## src/rtl/sync_fifo_param.sv

```systemverilog
// Parametrised single-clock FIFO with occupancy count, threshold flags,
// registered read data with valid pulse, and sticky overflow/underflow.
module sync_fifo_param #(
  parameter int unsigned DATA_W    = 8,
  parameter int unsigned DEPTH     = 16,
  parameter int unsigned AFULL_TH  = DEPTH - 2,
  parameter int unsigned AEMPTY_TH = 2
) (
  input  logic                        clk,
  input  logic                        reset,
  input  logic [DATA_W-1:0]           dataIn,
  input  logic                        writeEn,
  input  logic                        readEn,
  input  logic                        clearErr,
  output logic [DATA_W-1:0]           dataOut,
  output logic                        dataValid,
  output logic                        Full,
  output logic                        Empty,
  output logic                        almostFull,
  output logic                        almostEmpty,
  output logic [$clog2(DEPTH):0]      count,
  output logic                        overflow,
  output logic                        underflow
);

  localparam int unsigned AW = $clog2(DEPTH);
  localparam int unsigned CW = AW + 1;

  logic [DATA_W-1:0] mem_q [DEPTH];

  logic [AW-1:0]     wp_q, wp_d;
  logic [AW-1:0]     rp_q, rp_d;
  logic [CW-1:0]     count_q, count_d;
  logic [DATA_W-1:0] dout_q, dout_d;
  logic              dvalid_q, dvalid_d;
  logic              ovf_q, ovf_d;
  logic              unf_q, unf_d;

  logic              full_c, empty_c;
  logic              rd_acc, wr_acc;

  // Status decodes straight off the registered count
  always_comb begin
    full_c      = (count_q == CW'(DEPTH));
    empty_c     = (count_q == '0);
    almostFull  = (count_q >= CW'(AFULL_TH));
    almostEmpty = (count_q <= CW'(AEMPTY_TH));
  end

  assign Full  = full_c;
  assign Empty = empty_c;

  // Accept logic: a write into a full FIFO only lands when a read frees a slot
  always_comb begin
    rd_acc = readEn & ~empty_c;
    wr_acc = writeEn & (~full_c | rd_acc);
  end

  // Next-state for pointers, count, read data and sticky error flags
  always_comb begin
    wp_d     = wp_q;
    rp_d     = rp_q;
    count_d  = count_q;
    dout_d   = dout_q;
    dvalid_d = 1'b0;
    ovf_d    = ovf_q;
    unf_d    = unf_q;

    if (wr_acc) wp_d = wp_q + AW'(1);
    if (rd_acc) begin
      rp_d     = rp_q + AW'(1);
      dout_d   = mem_q[rp_q];
      dvalid_d = 1'b1;
    end

    case ({wr_acc, rd_acc})
      2'b10:   count_d = count_q + CW'(1);
      2'b01:   count_d = count_q - CW'(1);
      default: count_d = count_q;
    endcase

    // Set beats clear when both happen in the same cycle
    if (clearErr) begin
      ovf_d = 1'b0;
      unf_d = 1'b0;
    end
    if (writeEn & ~wr_acc) ovf_d = 1'b1;
    if (readEn & ~rd_acc)  unf_d = 1'b1;
  end

  // Control and output registers, synchronous active-low reset
  always_ff @(posedge clk) begin
    if (!reset) begin
      wp_q     <= '0;
      rp_q     <= '0;
      count_q  <= '0;
      dout_q   <= '0;
      dvalid_q <= 1'b0;
      ovf_q    <= 1'b0;
      unf_q    <= 1'b0;
    end else begin
      wp_q     <= wp_d;
      rp_q     <= rp_d;
      count_q  <= count_d;
      dout_q   <= dout_d;
      dvalid_q <= dvalid_d;
      ovf_q    <= ovf_d;
      unf_q    <= unf_d;
    end
  end

  // Storage array, intentionally not reset; writes suppressed while in reset
  always_ff @(posedge clk) begin
    if (reset && wr_acc) mem_q[wp_q] <= dataIn;
  end

  assign dataOut   = dout_q;
  assign dataValid = dvalid_q;
  assign count     = count_q;
  assign overflow  = ovf_q;
  assign underflow = unf_q;

endmodule
```

## config.mk

```make
export PLATFORM = ihp-sg13g2
export DESIGN_NAME = sync_fifo_param
export DESIGN_NICKNAME = d
export VERILOG_FILES = /design/src/rtl/sync_fifo_param.sv
export SDC_FILE = /design/constraint.sdc
export NUM_CORES = 1
export LEC_CHECK = 0
export BUFFER_PORTS_ARGS = -buffer_cell sg13g2_buf_2
export CAP_MARGIN = 10
export CORE_AREA = 30 30 233 155
export DETAILED_ROUTE_END_ITERATION = 10
export DIE_AREA = 0 0 263 185
export MAX_ROUTING_LAYER = Metal4
export PLACE_DENSITY_LB_ADDON = 0.08
export SLEW_MARGIN = 30
export SYNTH_ARGS = -nofsm -noshare
export SYNTH_HDL_FRONTEND = slang
export SYNTH_SLANG_ARGS = --single-unit
```

## constraint.sdc

```tcl
create_clock -name clk -period 1.3 [get_ports clk]
set_input_delay 0.39 -clock clk [delete_from_list [all_inputs] [get_ports clk]]
set_output_delay 0.39 -clock clk [all_outputs]
set_load 0.05 [all_outputs]
```

## ihp-sg13g2_excerpts/config.mk

```make
# Excerpt of ihp-sg13g2/config.mk
# A value set with ?= is a default, which the design's own settings replace.
export DONT_USE_CELLS += \
sg13g2_lgcp_1 \
sg13g2_sighold \
sg13g2_slgcp_1 \
sg13g2_dfrbp_2
export IO_PLACER_V ?= Metal2
export IO_PLACER_H ?= Metal3
export MIN_ROUTING_LAYER    ?= Metal2
export MAX_ROUTING_LAYER    ?= Metal5
```

## ihp-sg13g2_excerpts/tech.lef

```lef
# Excerpt of ihp-sg13g2/lef/sg13g2_tech.lef
LAYER Metal2
  TYPE ROUTING ;
  DIRECTION VERTICAL ;
  PITCH 0.48 ;
  WIDTH 0.20 ;
END Metal2
LAYER Metal3
  TYPE ROUTING ;
  DIRECTION HORIZONTAL ;
  PITCH 0.42 ;
  WIDTH 0.20 ;
END Metal3
LAYER Metal4
  TYPE ROUTING ;
  DIRECTION VERTICAL ;
  PITCH 0.48 ;
  WIDTH 0.20 ;
END Metal4
LAYER Metal5
  TYPE ROUTING ;
  DIRECTION HORIZONTAL ;
  PITCH 0.42 ;
  WIDTH 0.20 ;
END Metal5
# Excerpt of ihp-sg13g2/lef/sg13g2_stdcell.lef
SITE CoreSite
  CLASS CORE ;
  SIZE 0.48 BY 3.78 ;
END CoreSite
```

## ihp-sg13g2_excerpts/setRC.tcl

```tcl
# Excerpt of ihp-sg13g2/setRC.tcl
# kohm/um and pF/um, for estimates until the routed wires are extracted.
set_layer_rc -layer Metal2 -resistance 2.53519E-03 -capacitance 1.69121E-04
set_layer_rc -layer Metal3 -resistance 1.54329E-03 -capacitance 1.82832E-04
set_layer_rc -layer Metal4 -resistance 6.31424E-04 -capacitance 1.66454E-04
set_layer_rc -layer Metal5 -resistance 6.84051E-04 -capacitance 8.57431E-05
set_wire_rc -signal -resistance 2.07259E-03 -capacitance 1.73072E-04
set_wire_rc -clock -resistance 2.48603E-03 -capacitance 1.44812E-04
```

## ihp-sg13g2_excerpts/cells.lib

```liberty
/* Excerpt of the cell library that the flow read, with its values unchanged. It holds, for a
   selection of cell families, the type with the most instances after synthesis (run 1). Some cells
   of the worst setup path after layout (run 1) are included. Some of that path's arcs have their
   delay table, in full. The other tables are samples, cut to their first index points. Other cells,
   attributes and tables are omitted. */
/* ihp-sg13g2/lib/sg13g2_stdcell_typ_1p20V_25C.lib */
library (sg13g2_stdcell_typ_1p20V_25C) {
  delay_model : table_lookup;
  capacitive_load_unit (1,pf);
  leakage_power_unit : "1pW";
  time_unit : "1ns";
  voltage_unit : "1V";
  nom_temperature : 25;
  nom_voltage : 1.2;
  operating_conditions (sg13g2_stdcell_typ_1p20V_25C) {
    process : 1;
    temperature : 25;
    voltage : 1.2;
  }
  power_lut_template (POWER_7x7ds1) {
    variable_1 : input_transition_time;
    variable_2 : total_output_net_capacitance;
  }
  lu_table_template (TIMING_DELAY_7x7ds1) {
    variable_1 : input_net_transition;
    variable_2 : total_output_net_capacitance;
  }
  power_lut_template (passive_POWER_7x1ds1) {
    variable_1 : input_transition_time;
  }
  cell (sg13g2_buf_1) {
    area : 7.2576;
    cell_leakage_power : 110.317;
    pin (X) {
      direction : "output";
      function : "A";
      max_capacitance : 0.3;
    }
    pin (A) {
      direction : "input";
      capacitance : 0.00226339;
    }
  }
  cell (sg13g2_buf_8) {
    area : 23.5872;
    pin (X) {
      direction : "output";
      function : "A";
      max_capacitance : 2.4;
      timing () {
        related_pin : "A";
        timing_sense : positive_unate;
        timing_type : combinational;
        cell_rise (TIMING_DELAY_7x7ds1) {
          index_1 ("0.0186, 0.0966, 0.174, 0.3294, 0.6408, 1.263, 2.5074");
          index_2 ("0.001, 0.1872, 0.312, 0.5184, 0.864, 1.44, 2.4");
          values ( \
            "0.0558704, 0.128711, 0.172578, 0.244419, 0.365035, 0.565099, 0.898737", \
            "0.0936785, 0.167695, 0.211413, 0.283443, 0.403843, 0.604508, 0.938082", \
            "0.118276, 0.194256, 0.23788, 0.309986, 0.430223, 0.630608, 0.964049", \
            "0.153844, 0.234287, 0.277558, 0.348997, 0.468887, 0.668695, 1.00243", \
            "0.202884, 0.292883, 0.335451, 0.406911, 0.526009, 0.725633, 1.05896", \
            "0.269509, 0.377137, 0.419155, 0.489546, 0.608051, 0.806617, 1.13888", \
            "0.359444, 0.487487, 0.536873, 0.606497, 0.725066, 0.923544, 1.25452" \
          );
        }
      }
    }
    pin (A) {
      direction : "input";
      capacitance : 0.00856578;
    }
  }
  cell (sg13g2_dfrbpq_1) {
    area : 48.9888;
    cell_leakage_power : 510.516;
    pin (Q) {
      direction : "output";
      function : "IQ";
      max_capacitance : 0.3;
    }
    pin (CLK) {
      direction : "input";
      capacitance : 0.00276968;
      internal_power () {
        rise_power (passive_POWER_7x1ds1) {
          index_1 ("0.0186, 0.0966");
          values ( \
            "0.0110468, 0.0106605" \
          );
        }
      }
    }
    pin (D) {
      direction : "input";
      capacitance : 0.00141962;
    }
    pin (RESET_B) {
      direction : "input";
      capacitance : 0.00508666;
    }
    ff (IQ,IQN) {
      clear : "RESET_B'";
      clocked_on : "CLK";
      next_state : "D";
    }
  }
  cell (sg13g2_mux2_1) {
    area : 18.144;
    cell_leakage_power : 246.339;
    pin (X) {
      direction : "output";
      function : "(!S*A0)+(S*A1)";
      max_capacitance : 0.3;
      internal_power () {
        related_pin : "S";
        rise_power (POWER_7x7ds1) {
          index_1 ("0.0186, 0.0966");
          index_2 ("0.001, 0.0234, 0.039");
          values ( \
            "0.00907677, 0.00945737, 0.00948487", \
            "0.00898543, 0.00934673, 0.00940513" \
          );
        }
      }
    }
    pin (A0) {
      direction : "input";
      capacitance : 0.00278055;
    }
    pin (A1) {
      direction : "input";
      capacitance : 0.00288461;
    }
    pin (S) {
      direction : "input";
      capacitance : 0.00505031;
    }
  }
  cell (sg13g2_or4_1) {
    area : 14.5152;
    pin (X) {
      direction : "output";
      function : "(A+B+C+D)";
      max_capacitance : 0.3;
      timing () {
        related_pin : "A";
        timing_sense : positive_unate;
        timing_type : combinational;
        cell_fall (TIMING_DELAY_7x7ds1) {
          index_1 ("0.0186, 0.0966, 0.174, 0.3294, 0.6408, 1.263, 2.5074");
          index_2 ("0.001, 0.0234, 0.039, 0.0648, 0.108, 0.18, 0.3");
          values ( \
            "0.186325, 0.273292, 0.314355, 0.376627, 0.47518, 0.635858, 0.90263", \
            "0.21251, 0.299456, 0.341238, 0.403, 0.501472, 0.662333, 0.928837", \
            "0.231399, 0.318971, 0.360401, 0.422785, 0.520952, 0.681753, 0.948369", \
            "0.259576, 0.349301, 0.391453, 0.454151, 0.552887, 0.713769, 0.980452", \
            "0.297874, 0.392412, 0.436033, 0.500334, 0.599201, 0.760749, 1.0277", \
            "0.342544, 0.448359, 0.494647, 0.560988, 0.661532, 0.823234, 1.09098", \
            "0.390952, 0.517973, 0.570618, 0.642783, 0.748923, 0.912335, 1.18113" \
          );
        }
      }
    }
    pin (A) {
      direction : "input";
      capacitance : 0.00258785;
    }
    pin (B) {
      direction : "input";
      capacitance : 0.00249715;
    }
    pin (C) {
      direction : "input";
      capacitance : 0.00246439;
    }
    pin (D) {
      direction : "input";
      capacitance : 0.00238229;
    }
  }
}
```

* Word-level counts from Yosys, hierarchy flattened *
Memory sizes are Yosys's and may differ from the RTL's. A register that Yosys moved wholly into a read port is not among the register bits.
Index checks and enable logic that the tools add are counted.

word-level totals
  flip-flop bits (word level) = 16
  RAM bits = 128
  word-level logic and storage cells = 38
  memories kept = 1

cells by class
  $add $sub $neg = 4
  magnitude comparators = 2
  eq/ne operators = 3
  muxes and demuxes = 7
  bitwise operators = 9
  reductions and logical operators = 6

memory list
  memory  depth  bits a word  rd ports  clocked after memory_dff  wr ports  RTL line  RTL
  mem_q   16     8            1         1                         1         29        logic [DATA_W-1:0] mem_q [DEPTH];

operator list
  cell                 number
  $pmux 5 s2           1
  $add 4x1->4 const B  2
  $mux 1               6
  $reduce_bool 2->1    3
  $add 5x1->5 const B  1
  $eq 5x5->1 const B   1
  $ge 5x4->1 const B   1
  $le 5x2->1 const B   1
  $logic_not 5->1      1
  $sub 5x1->5 const B  1
  $and 1x1->1          4
  $not 1->1            4
  $eq 2x1->1 const B   1
  $eq 2x2->1 const B   1
  $logic_and 1x1->1    1
  $logic_not 1->1      1
  $or 1x1->1           1

* Logic depth before layout (Yosys ltp) *
Gate-level depths: netlist (run 1).

  depth after elaboration = 8
  gate-level depth with buffers = 9
  depth with buffers taken out = 5

* Least setup slack after synthesis (run 1) *
Ideal clock, no wire load.

  path type = flip-flop to output port
  start point = register count_q[1], in the netlist count[1]
  end point = output port almostEmpty
  arrival time = 1.136 ns
  setup slack = -0.226 ns
  cell stages (with the launch flop) = 4
  buffers on the path = 1
  cell sequence = dfrbpq_1 buf_8 and2_1 nor4_1

on the way
  longest elaborated chain between the ends = 1

ends and longest elaborated chain
  element                 RTL line  RTL
  start, declared         33        logic [CW-1:0] count_q, count_d;
  start signal, assigned  104       count_q <= count_d;
  $le 5x2->1              47        almostEmpty = (count_q <= CW'(AEMPTY_TH));
  end, declared           20        output logic almostEmpty,

Every way passes these cells.

* Worst setup path after layout (run 1) *
  start point = register count_q[0], in the netlist count[0]
  end point = output port Empty

on the way
  longest elaborated chain between the ends = 1

ends and longest elaborated chain
  element          RTL line  RTL
  $logic_not 5->1  45        empty_c = (count_q == '0);
  end, declared    18        output logic Empty,

Every way passes these cells.

* The excerpt's cells in the synthesized netlist (run 1) *
cells by type
  cell type                      number  area (um^2)
  dfrbpq_1                       152     7446.3
  mux2_1                         130     2358.7
  buf_1                          30      217.7
  buf_8                          8       188.7
  or4_1                          1       14.5
  types not in the excerpt (27)  186     2872.1
  total                          507     13098.1

* Worst setup path after layout (run 1), arc by arc *
Extracted parasitics: loads include the wires, and delays are computed at the effective capacitance, not at the whole load.

start of the path
  path type = flip-flop to output port
  launch clock arrival = 0.3608 ns

arcs
  cell type  timing arc  edge in and out  input wire delay (ns)  slew at the input (ns)  load capacitance (pF)  arc delay (ns)
  dfrbpq_2   CLK -> Q    rise -> fall     0.0000                 0.0243                  0.0071                 0.1778
  or4_1      A -> X      fall -> fall     0.0001                 0.0253                  0.0149                 0.2425
  buf_2      A -> X      fall -> fall     0.0003                 0.0807                  0.0084                 0.1000
  nor2_2     B -> Y      fall -> rise     0.0000                 0.0276                  0.0124                 0.0689
  buf_8      A -> X      rise -> rise     0.0001                 0.0686                  0.0535                 0.1004

at the end point
  arrival time = 1.0517 ns
  data required time = 0.9100 ns
  setup slack = -0.1417 ns

==> results of run 1 <==
-- area by class of cell --
class | count | area (um^2) | share of cell area
inverter | 6 | 32.7 | 0.00196
multi-input combinational | 288 | 5030 | 0.302
clock buffer | 49 | 1500 | 0.0902
tie | 152 | 1100 | 0.0662
timing repair buffer | 121 | 1500 | 0.0901
clock inverter | 8 | 43.5 | 0.00261
sequential | 152 | 7460 | 0.447
-- repair_timing --
item	4_1_cts	5_1_grt
endpoints found under the hold margin	0	0
pin swaps	1	5
resized for setup	16	16
setup buffers	3	5
endpoints found under the setup margin	8	130
-- routing by layer --
layer / global-route usage / up-vias / wire length (um)
Metal5: - / - / 0
Metal4: 0 / 0 / 31
Metal3: 0.120 / 16 / 11800
Metal2: 0.134 / 1941 / 11100
Metal1: - / 2358 / -
-- metrics by stage --
stage	TNS (ns)	hold slack, ns	area, um^2
final	-0.453	0.242	16700
after global routing	-3.52	0.212	16700
after CTS	-0.898	0.219	16500
after detailed placement	-2.86	0.293	14900
after global placement	-2.92	0.287	14900
after floorplan	-0.969	0.299	14200
-- critical path, cell delays in order (launching register included) --
cell and delay [ns]:
dfrbpq_2 0.18, or4_1 0.24, buf_2 0.10, nor2_2 0.07, buf_8 0.10
-- state kept, by name, indices dropped and copies added, names as in the netlist --
register,flops
dataValid,1
dataOut,8
underflow,1
overflow,1
count,5
mem_q,128
wp_q,4
rp_q,4
-- logic make-up after synthesis --
| family | after synthesis |
|---|---|
| AO/OA/AOI/OAI | 21 |
| XOR/XNOR | 10 |
| buffers and inverters | 66 |
| flip-flops | 152 |
| multiplexers | 170 |
| other | 1 |
| AND/OR/NAND/NOR | 87 |
-- cells in the mapped netlist (2+ instances only) --
| master | instances |
|---|---|
| buf_4 | 4 |
| inv_1 | 6 |
| dfrbpq_1 | 152 |
| a21oi_1 | 13 |
| o21ai_1 | 6 |
| mux2_1 | 130 |
| nand4_1 | 5 |
| and3_1 | 3 |
| nand3_1 | 5 |
| mux4_1 | 40 |
| buf_2 | 18 |
| nor2_1 | 20 |
| nor2b_1 | 6 |
| nor3_1 | 2 |
| nor4_1 | 3 |
| a22oi_1 | 2 |
| nand2b_1 | 3 |
| xnor2_1 | 3 |
| buf_8 | 8 |
| nand2_1 | 28 |
| and2_1 | 2 |
| or2_1 | 3 |
| buf_1 | 30 |
| xor2_1 | 7 |
-- power by group --
part | internal [uW] | switching [uW]
logic | 685 | 559
clock network | 3660 | 1630
registers | 6910 | 160
-- worst max path at each step --
stage,startpoint,to,slack [ns],cells after the start
floorplan,count[0],mem_q[7][0],-0.03,9
global placement,reset,mem_q[1][4],-0.09,7
detailed placement,readEn,mem_q[3][6],-0.07,7
CTS,count[3],Empty,-0.20,4
global route,count[0],Empty,-0.23,4
finish,count[0],Empty,-0.14,4
==> run metrics, run 1 <==
FF-to-FF setup slack=0.01 ns; Req. time, crit path=between 0.9 and 1 ns; total of max-cap violations=0; clock sinks=152; post-route clock period utilization=1.11; Layout area overhead=27.3%; Max VDD drop=6.72 mV; compound-gate portion of the synthesized area=0.0148; CP max FO=3; # rows=33; Cells after Synth=approximately 510; IO Pins=33; Clock Tree Buf Depth=3; antenna-violating nets left=0; simple-gate portion of the synthesized area=0.0582; fmax=694 MHz; static leakage=roughly 0.67 uW; Synth Flop Type=dfrbpq_1; CTS Root Cell=buf_8; clock skew=0.00619 ns; routability congestion estimate from global placement=0.589; mux cell area share after synthesis=0.296; initial antenna violation count=0; vias per cell=approximately 5.6; Die Area=roughly 50,000 um^2; kind of critical path=reg2out; yosys warns=1; hold path endpoint=mem_q[8][5]; Final Power=about 14,000 uW; HPWL after DPL=17,200 um; syn avg cell area=between 20 and 30 um^2; total number of H-tree levels=5; Reg2Reg Capture Point=mem_q[4][6]; DR vias=4,315; Power Dens Cells=816 nW/um^2; hold wc startpoint=dataIn[5]; Netlist Area Pre-Place=13,100 um^2; worst setup margin=-0.142 ns; Residual DRC=0; PortBufs=32; unrepaired setup endpoints after global routing=yes; Worst-Skew Late Latency=~0.36 ns; die height=185 um; crit path DAT=1.05 ns; Total GRT Usage=0.0880; CP Launch Type=flip-flop; first-iteration detailed-routing DRC count=141; Slew Viols, Final=0; cells taking the most area after synthesis=dfrbpq_1 57%, mux2_1 18%, mux4_1 12%; Worst Hold Depth=2; first-pass GRT wire length=35,200 um; area leader, netlist=dfrbpq_1; Initial Util=0.518; CTS buffer count=49; DP Worst Slack=-0.0674 ns; Non-Filler Instances=776; Min Clock Period, post-route=roughly 1.4 ns; commonest non-fill, non-tap cell in the layout=tiehi; max-fanout violation count=1; Final Hold Fails=0; WL final=between 20,000 and 25,000 um; via count of the first global-routing pass=4,988; # fillers=roughly 1,100; Yosys reg bits=152; Slew @ Worst Pin=0.268 ns; DR pass1 iterations=4; placed insts=712; failing checks=max-fanout violations, negative setup slack; nets=783; most frequent cells in the layout=152 x tiehi, 147 x dfrbpq_1, 130 x mux2_1; ANT cells=0; worst r2r src=count[0]; largest family of logic cells by synthesized area=multiplexers; largest net degree at the start of global routing=17; hold buffers post-CTS=0; outcome=finished with violations; CP Capture Type=primary output; # setup viols final=4; Die W=263 um; worst min path class=in2reg; fraction of layout cells with a size suffix above 1=0.188; cell count of the worst reg-to-reg path=7; core region area=25,300 um^2; relative slew slack=0.893; Yosys cell types=32; Overflow after GRT=0; Synth top area share=0.569; sequential area share after synthesis=0.569; xor/xnor share of the synthesized area=0.0111; clk slew on worst S/H paths=about 0.03 ns; Final Core Density=0.660; Well Taps=0; TritonCTS clock tree=built; post-DR wirelength/cell=29.6 um
No activity file was read; power rests on OpenSTA's default activity.
==> run 2: changes to the inputs <==
--- a/config.mk
+++ b/config.mk
@@ -12,6 +12,7 @@
 export DIE_AREA = 0 0 263 185
 export MAX_ROUTING_LAYER = Metal4
 export PLACE_DENSITY_LB_ADDON = 0.08
+export REMOVE_ABC_BUFFERS = 1
 export SLEW_MARGIN = 30
 export SYNTH_ARGS = -nofsm -noshare
 export SYNTH_HDL_FRONTEND = slang
==> run metrics, run 2 (synthesized netlist as in run 1, its figures left out) <==
WL final=23,700 um (was 23,000 um); CTS Root Cell=buf_8 (unchanged); via count of the first global-routing pass=5,047 (was 4,988); Well Taps=0 (unchanged); fraction of layout cells with a size suffix above 1=0.179 (was 0.188); busiest grt layer=Metal2 (unchanged); static leakage=0.673 uW (was 0.665 uW); Layout area overhead=27.1% (was 27.3%); Biggest register=mem_q (unchanged); WL Metal4=147 um (was 31 um); worst-case hold slack=0.238 ns (was 0.242 ns); setup TNS=-4.73 ns (was -0.453 ns); core region area=25,300 um^2 (unchanged); Final Core Density=0.659 (was 0.660); Die Area=48,700 um^2 (unchanged); Final Hold Fails=0 (unchanged); first-pass GRT wire length=36,500 um (was 35,200 um); post-layout instance area=16,600 um^2 (was 16,700 um^2); initial antenna violation count=0 (unchanged); commonest non-fill, non-tap cell in the layout=tiehi (unchanged); crit path DAT=1.04 ns (was 1.05 ns); # setup viols final=113 (was 4); outcome=finished with violations (unchanged); ANT cells=0 (unchanged); TritonCTS clock tree=built (unchanged); Max VDD drop=17.2 mV (was 6.72 mV); Residual DRC=0 (unchanged); wl on Metal2=12,200 um (was 11,100 um); relative slew slack=0.894 (was 0.893); vias per cell=5.70 (was 5.56); DR pass1 iterations=4 (unchanged); Req. time, crit path=0.91 ns (about the same); Metal3 wire length=11,400 um (was 11,800 um); max-fanout violation count=1 (unchanged); post-route clock period utilization=1.10 (was 1.11); DR vias=4,448 (was 4,315); kind of critical path=reg2out (unchanged); post-DR wirelength/cell=30.4 um (was 29.6 um); clock sinks=152 (unchanged); Final Power=13,600 uW (about the same); failing checks=max-fanout violations, negative setup slack (unchanged); clock skew=0.00694 ns (was 0.00619 ns); Global Route Metal3 Usage=0.116 (was 0.120); Overflow after GRT=0 (unchanged); IO Pins=33 (unchanged); antenna-violating nets left=0 (unchanged); clk slew on worst S/H paths=0.03 ns (about the same); CP max FO=3 (unchanged); nets=788 (was 783); HPWL after DPL=17,500 um (was 17,200 um); die height=185 um (unchanged); CTS buffer count=49 (unchanged); worst min path class=in2reg (unchanged); Slew @ Worst Pin=0.267 ns (was 0.268 ns); CP Launch Type=flip-flop (unchanged); Metal2 usage=0.152 (was 0.134); Total GRT Usage=0.0916 (was 0.0880); # rows=33 (unchanged); largest net degree at the start of global routing=17 (unchanged); GR Layer Usage Metal4=0 (unchanged); first-iteration detailed-routing DRC count=158 (was 141); Clock Tree Buf Depth=3 (unchanged); CP Capture Type=primary output (unchanged); total number of H-tree levels=5 (unchanged); unrepaired setup endpoints after global routing=yes (unchanged); max reg flops=128 (unchanged); Worst-Skew Late Latency=0.37 ns (was 0.36 ns); Power Dens Cells=818 nW/um^2 (was 816 nW/um^2); Min Clock Period, post-route=1.43 ns (was 1.44 ns); post-place instance area=14,900 um^2 (about the same); Die W=263 um (unchanged); worst setup margin=-0.130 ns (was -0.142 ns); Slew Viols, Final=0 (unchanged); PortBufs=32 (unchanged); Initial Util=0.518 (unchanged); most frequent cells in the layout=152 x tiehi, 148 x dfrbpq_1, 130 x mux2_1 (was 152 x tiehi, 147 x dfrbpq_1, 130 x mux2_1); fmax=700 MHz (was 694 MHz); routability congestion estimate from global placement=0.577 (was 0.589); total of max-cap violations=0 (unchanged)
## run 2: layout make-up
cell class                      count  area (um^2)
Clock buffer                       49         1500
Timing Repair Buffer              126         1480
Tie cell                          152         1100
Sequential cell                   152         7450
Multi-Input combinational cell    288         5030
Clock inverter                      8         43.5
Fill cell                        1110         8620
Inverter                            6         34.5
## run 2: worst paths after layout
| check | startpoint | depth (start not counted) | slack (ns) | to |
|---|---|---|---|---|
| hold / removal | dataIn[4] | 2 | 0.24 | mem_q[10][4] |
| setup / recovery | count[1] | 3 | -0.13 | Full |
| setup reg to reg | count[1] | 8 | -0.08 | mem_q[14][7] |
| hold reg to reg | dataOut[5] | 2 | 0.30 | dataOut[5] |
## run 2: per-layer routing
metal	part of all wire	vias to the layer above
Metal1	-	2369
Metal2	0.51	2045
Metal3	0.48	34
Metal4	0.0062	0
Metal5	0	-
## run 2: power breakdown
part	internal, uW	switching [uW]
Sequential	6900	141
Combinational	693	588
Clock	3660	1620
Total	11300	2350
## run 2: repair_timing
action	CTS	global route
endpoints found under the setup margin	7	142
setup buffers	3	4
gates resized for setup	22	10
gates cloned	0	0
hold buffers	0	0
pin swaps	2	6
## run 2: stage by stage
stage / cells / setup WS, ns
after floorplan: 598 / -0.628
after global placement: 717 / -0.108
after detailed placement: 717 / -0.153
after CTS: 777 / -0.134
after global routing: 781 / -0.191
final: 781 / -0.130
## run 2: critical path, cell delays in order, from the launching register on
cell	delay, ns
dfrbpq_2	0.18
or4_1	0.28
nor2_2	0.11
buf_8	0.11
==> run 3: changes to the inputs <==
--- a/config.mk
+++ b/config.mk
@@ -7,9 +7,9 @@
 export LEC_CHECK = 0
 export BUFFER_PORTS_ARGS = -buffer_cell sg13g2_buf_2
 export CAP_MARGIN = 10
-export CORE_AREA = 30 30 233 155
+export CORE_AREA = 30 30 215 144
 export DETAILED_ROUTE_END_ITERATION = 10
-export DIE_AREA = 0 0 263 185
+export DIE_AREA = 0 0 245 174
 export MAX_ROUTING_LAYER = Metal4
 export PLACE_DENSITY_LB_ADDON = 0.08
 export REMOVE_ABC_BUFFERS = 1
==> constraint.sdc (replaced) <==
create_clock -name clk -period 1.65 [get_ports clk]
set_input_delay 0.495 -clock clk [delete_from_list [all_inputs] [get_ports clk]]
set_output_delay 0.495 -clock clk [all_outputs]
set_load 0.05 [all_outputs]
==> run metrics, run 3 (synthesized netlist as in run 1, its figures left out) <==
DR pass1 iterations=4 (unchanged); post-route clock period utilization=0.982; first-iteration detailed-routing DRC count=255 (was 158); worst r2r src=count[1] (unchanged); CTS buffer count=49 (unchanged); Slew Viols, Final=0 (unchanged); max-fanout violation count=1 (unchanged); Min Clock Period, post-route=1.62 ns; Total GRT Usage=0.0998 (was 0.0916); hold buffers post-CTS=0 (unchanged); CP max FO=7 (was 3); Req. time, crit path=1.15 ns (was 0.91 ns); outcome=finished with violations (unchanged); via count of the first global-routing pass=4,903 (was 5,047); Biggest register=mem_q (unchanged); die height=174 um (was 185 um); fraction of layout cells with a size suffix above 1=0.150 (was 0.179); routability congestion estimate from global placement=0.583 (was 0.577); static leakage=0.432 uW (was 0.673 uW); clock sinks=152 (unchanged); TritonCTS clock tree=built (unchanged); clock skew=0.00500 ns (was 0.00694 ns); Clock Tree Buf Depth=3 (unchanged); Worst Hold Depth=2 (unchanged); Worst-Skew Late Latency=0.37 ns (about the same); Slew @ Worst Pin=0.317 ns (was 0.267 ns); kind of critical path=reg2out (unchanged); ANT cells=0 (unchanged); Well Taps=0 (unchanged); failing checks=max-fanout violations (was max-fanout violations, negative setup slack); FF-to-FF setup slack=0.11 ns (was -0.08 ns); Overflow after GRT=0 (unchanged); cell count of the worst reg-to-reg path=7 (was 8); CP Launch Type=flip-flop (unchanged); CP Capture Point=Full (unchanged); Final Power=10,600 uW (was 13,600 uW); fmax=617 MHz; Die W=245 um (was 263 um); sequential power share=0.523 (was 0.518); clk slew on worst S/H paths=0.02 ns (was 0.03 ns); Sw Share=0.172 (was 0.173); Max VDD drop=8.12 mV (was 17.2 mV); PortBufs=32 (unchanged); # rows=30 (was 33); combinational fraction of design power=0.086 (was 0.094); Power Dens Cells=665 nW/um^2 (was 818 nW/um^2); Pint=8810 uW (was 11,300 uW); WL final=23,200 um (was 23,700 um); Sw Pwr=1840 uW (was 2350 uW); crit path DAT=1.13 ns (was 1.04 ns); Layout area overhead=22.3% (was 27.1%); Final Hold Fails=0 (unchanged); Initial Util=0.627 (was 0.518); first-pass GRT wire length=35,300 um (was 36,500 um); largest net degree at the start of global routing=17 (unchanged); # setup viols final=0 (was 113); Residual DRC=0 (unchanged); max reg flops=128 (unchanged); Clk pwr share=0.391 (was 0.388); Die Area=42,600 um^2 (was 48,700 um^2); CP startpoint=count[1] (unchanged); total number of H-tree levels=5 (unchanged); worst min path class=reg2reg (was in2reg); worst setup margin=0.0291 ns (was -0.130 ns); HPWL after DPL=17,000 um (was 17,500 um); initial antenna violation count=0 (unchanged); relative slew slack=0.874 (was 0.894); most frequent cells in the layout=152 x dfrbpq_1, 152 x tiehi, 130 x mux2_1 (was 152 x tiehi, 148 x dfrbpq_1, 130 x mux2_1); CTS Root Cell=buf_8 (unchanged); Reg2Reg Capture Point=mem_q[11][7] (was mem_q[14][7]); total of max-cap violations=0 (unchanged); Final Core Density=0.766 (was 0.659); hold wc startpoint=dataOut[7] (was dataIn[4]); DP Worst Slack=-0.0108 ns (was -0.153 ns); unrepaired setup endpoints after global routing=yes (unchanged); CP Capture Type=primary output (unchanged); IO Pins=33 (unchanged); post-DR wirelength/cell=31.0 um (was 30.4 um); nets=754 (was 788); core region area=20,900 um^2 (was 25,300 um^2); DR vias=4,403 (was 4,448); antenna-violating nets left=0 (unchanged); vias per cell=5.89 (was 5.70)
-- run 3: cell types whose count changed in the layout (fill, tap and decap cells not counted), moves of 2 or more --
cell | previous run | this run
buf_8 | 59 | 37
buf_1 | 51 | 36
dfrbpq_1 | 148 | 152
dfrbpq_2 | 4 | 0
buf_2 | 40 | 42
-- run 3: cell type report --
cell class,count,area (um^2)
Timing Repair Buffer,92,882
Tie cell,152,1100
Fill cell,768,4890
Sequential cell,152,7450
Clock inverter,8,43.5
Inverter,6,32.7
Clock buffer,49,1500
Multi-Input combinational cell,288,5000
-- run 3: how the worst min path moves through the flow --
| stage | slack (ns) | to |
|---|---|---|
| after global routing | 0.31 | dataOut[0] |
| final | 0.30 | dataOut[7] |
| after detailed placement | 0.29 | dataOut[2] |
| after floorplan | 0.30 | mem_q[2][0] |
| after CTS | 0.30 | dataOut[7] |
| after global placement | 0.29 | dataOut[5] |
-- run 3: power groups by stage --
stage          clock network, uW  logic [uW]  registers [uW]
2_1_floorplan                  0         568            5650
3_3_place_gp                   0         867            5600
3_5_place_dp                   0         891            5610
4_1_cts                     4170         908            5570
5_1_grt                     4340         984            5590
6_report                    4160         918            5570
-- run 3: critical path, cell delays in order (launching register included) --
cell      delay, ns
dfrbpq_1       0.23
or4_1          0.26
nor2_1         0.15
buf_8          0.13
-- run 3: metal layers --
layer | wire length [um] | part of all wire | track usage
Metal2 | 11700 | 0.50 | 0.164
Metal3 | 11100 | 0.48 | 0.126
Metal4 | 385 | 0.017 | 0.00181
Metal5 | 0 | 0 | -
-- run 3: repair_timing --
| item | CTS | global route |
|---|---|---|
| gates resized for setup | 7 | 5 |
| setup buffers | 1 | 0 |
| pin swaps | 1 | 1 |
| setup endpoints to repair | 4 | 3 |
-- run 3: per-stage QoR --
| step | area [um^2] | hold WS (ns) | cells | TNS [ns] |
|---|---|---|---|---|
| 2_1_floorplan | 13600 | 0.299 | 598 | -2.65 |
| 3_3_place_gp | 14400 | 0.286 | 689 | 0 |
| 3_5_place_dp | 14400 | 0.291 | 689 | -0.0427 |
| 4_1_cts | 16000 | 0.299 | 747 | 0 |
| 5_1_grt | 16000 | 0.310 | 747 | -0.0355 |
| 6_report | 16000 | 0.296 | 747 | 0 |
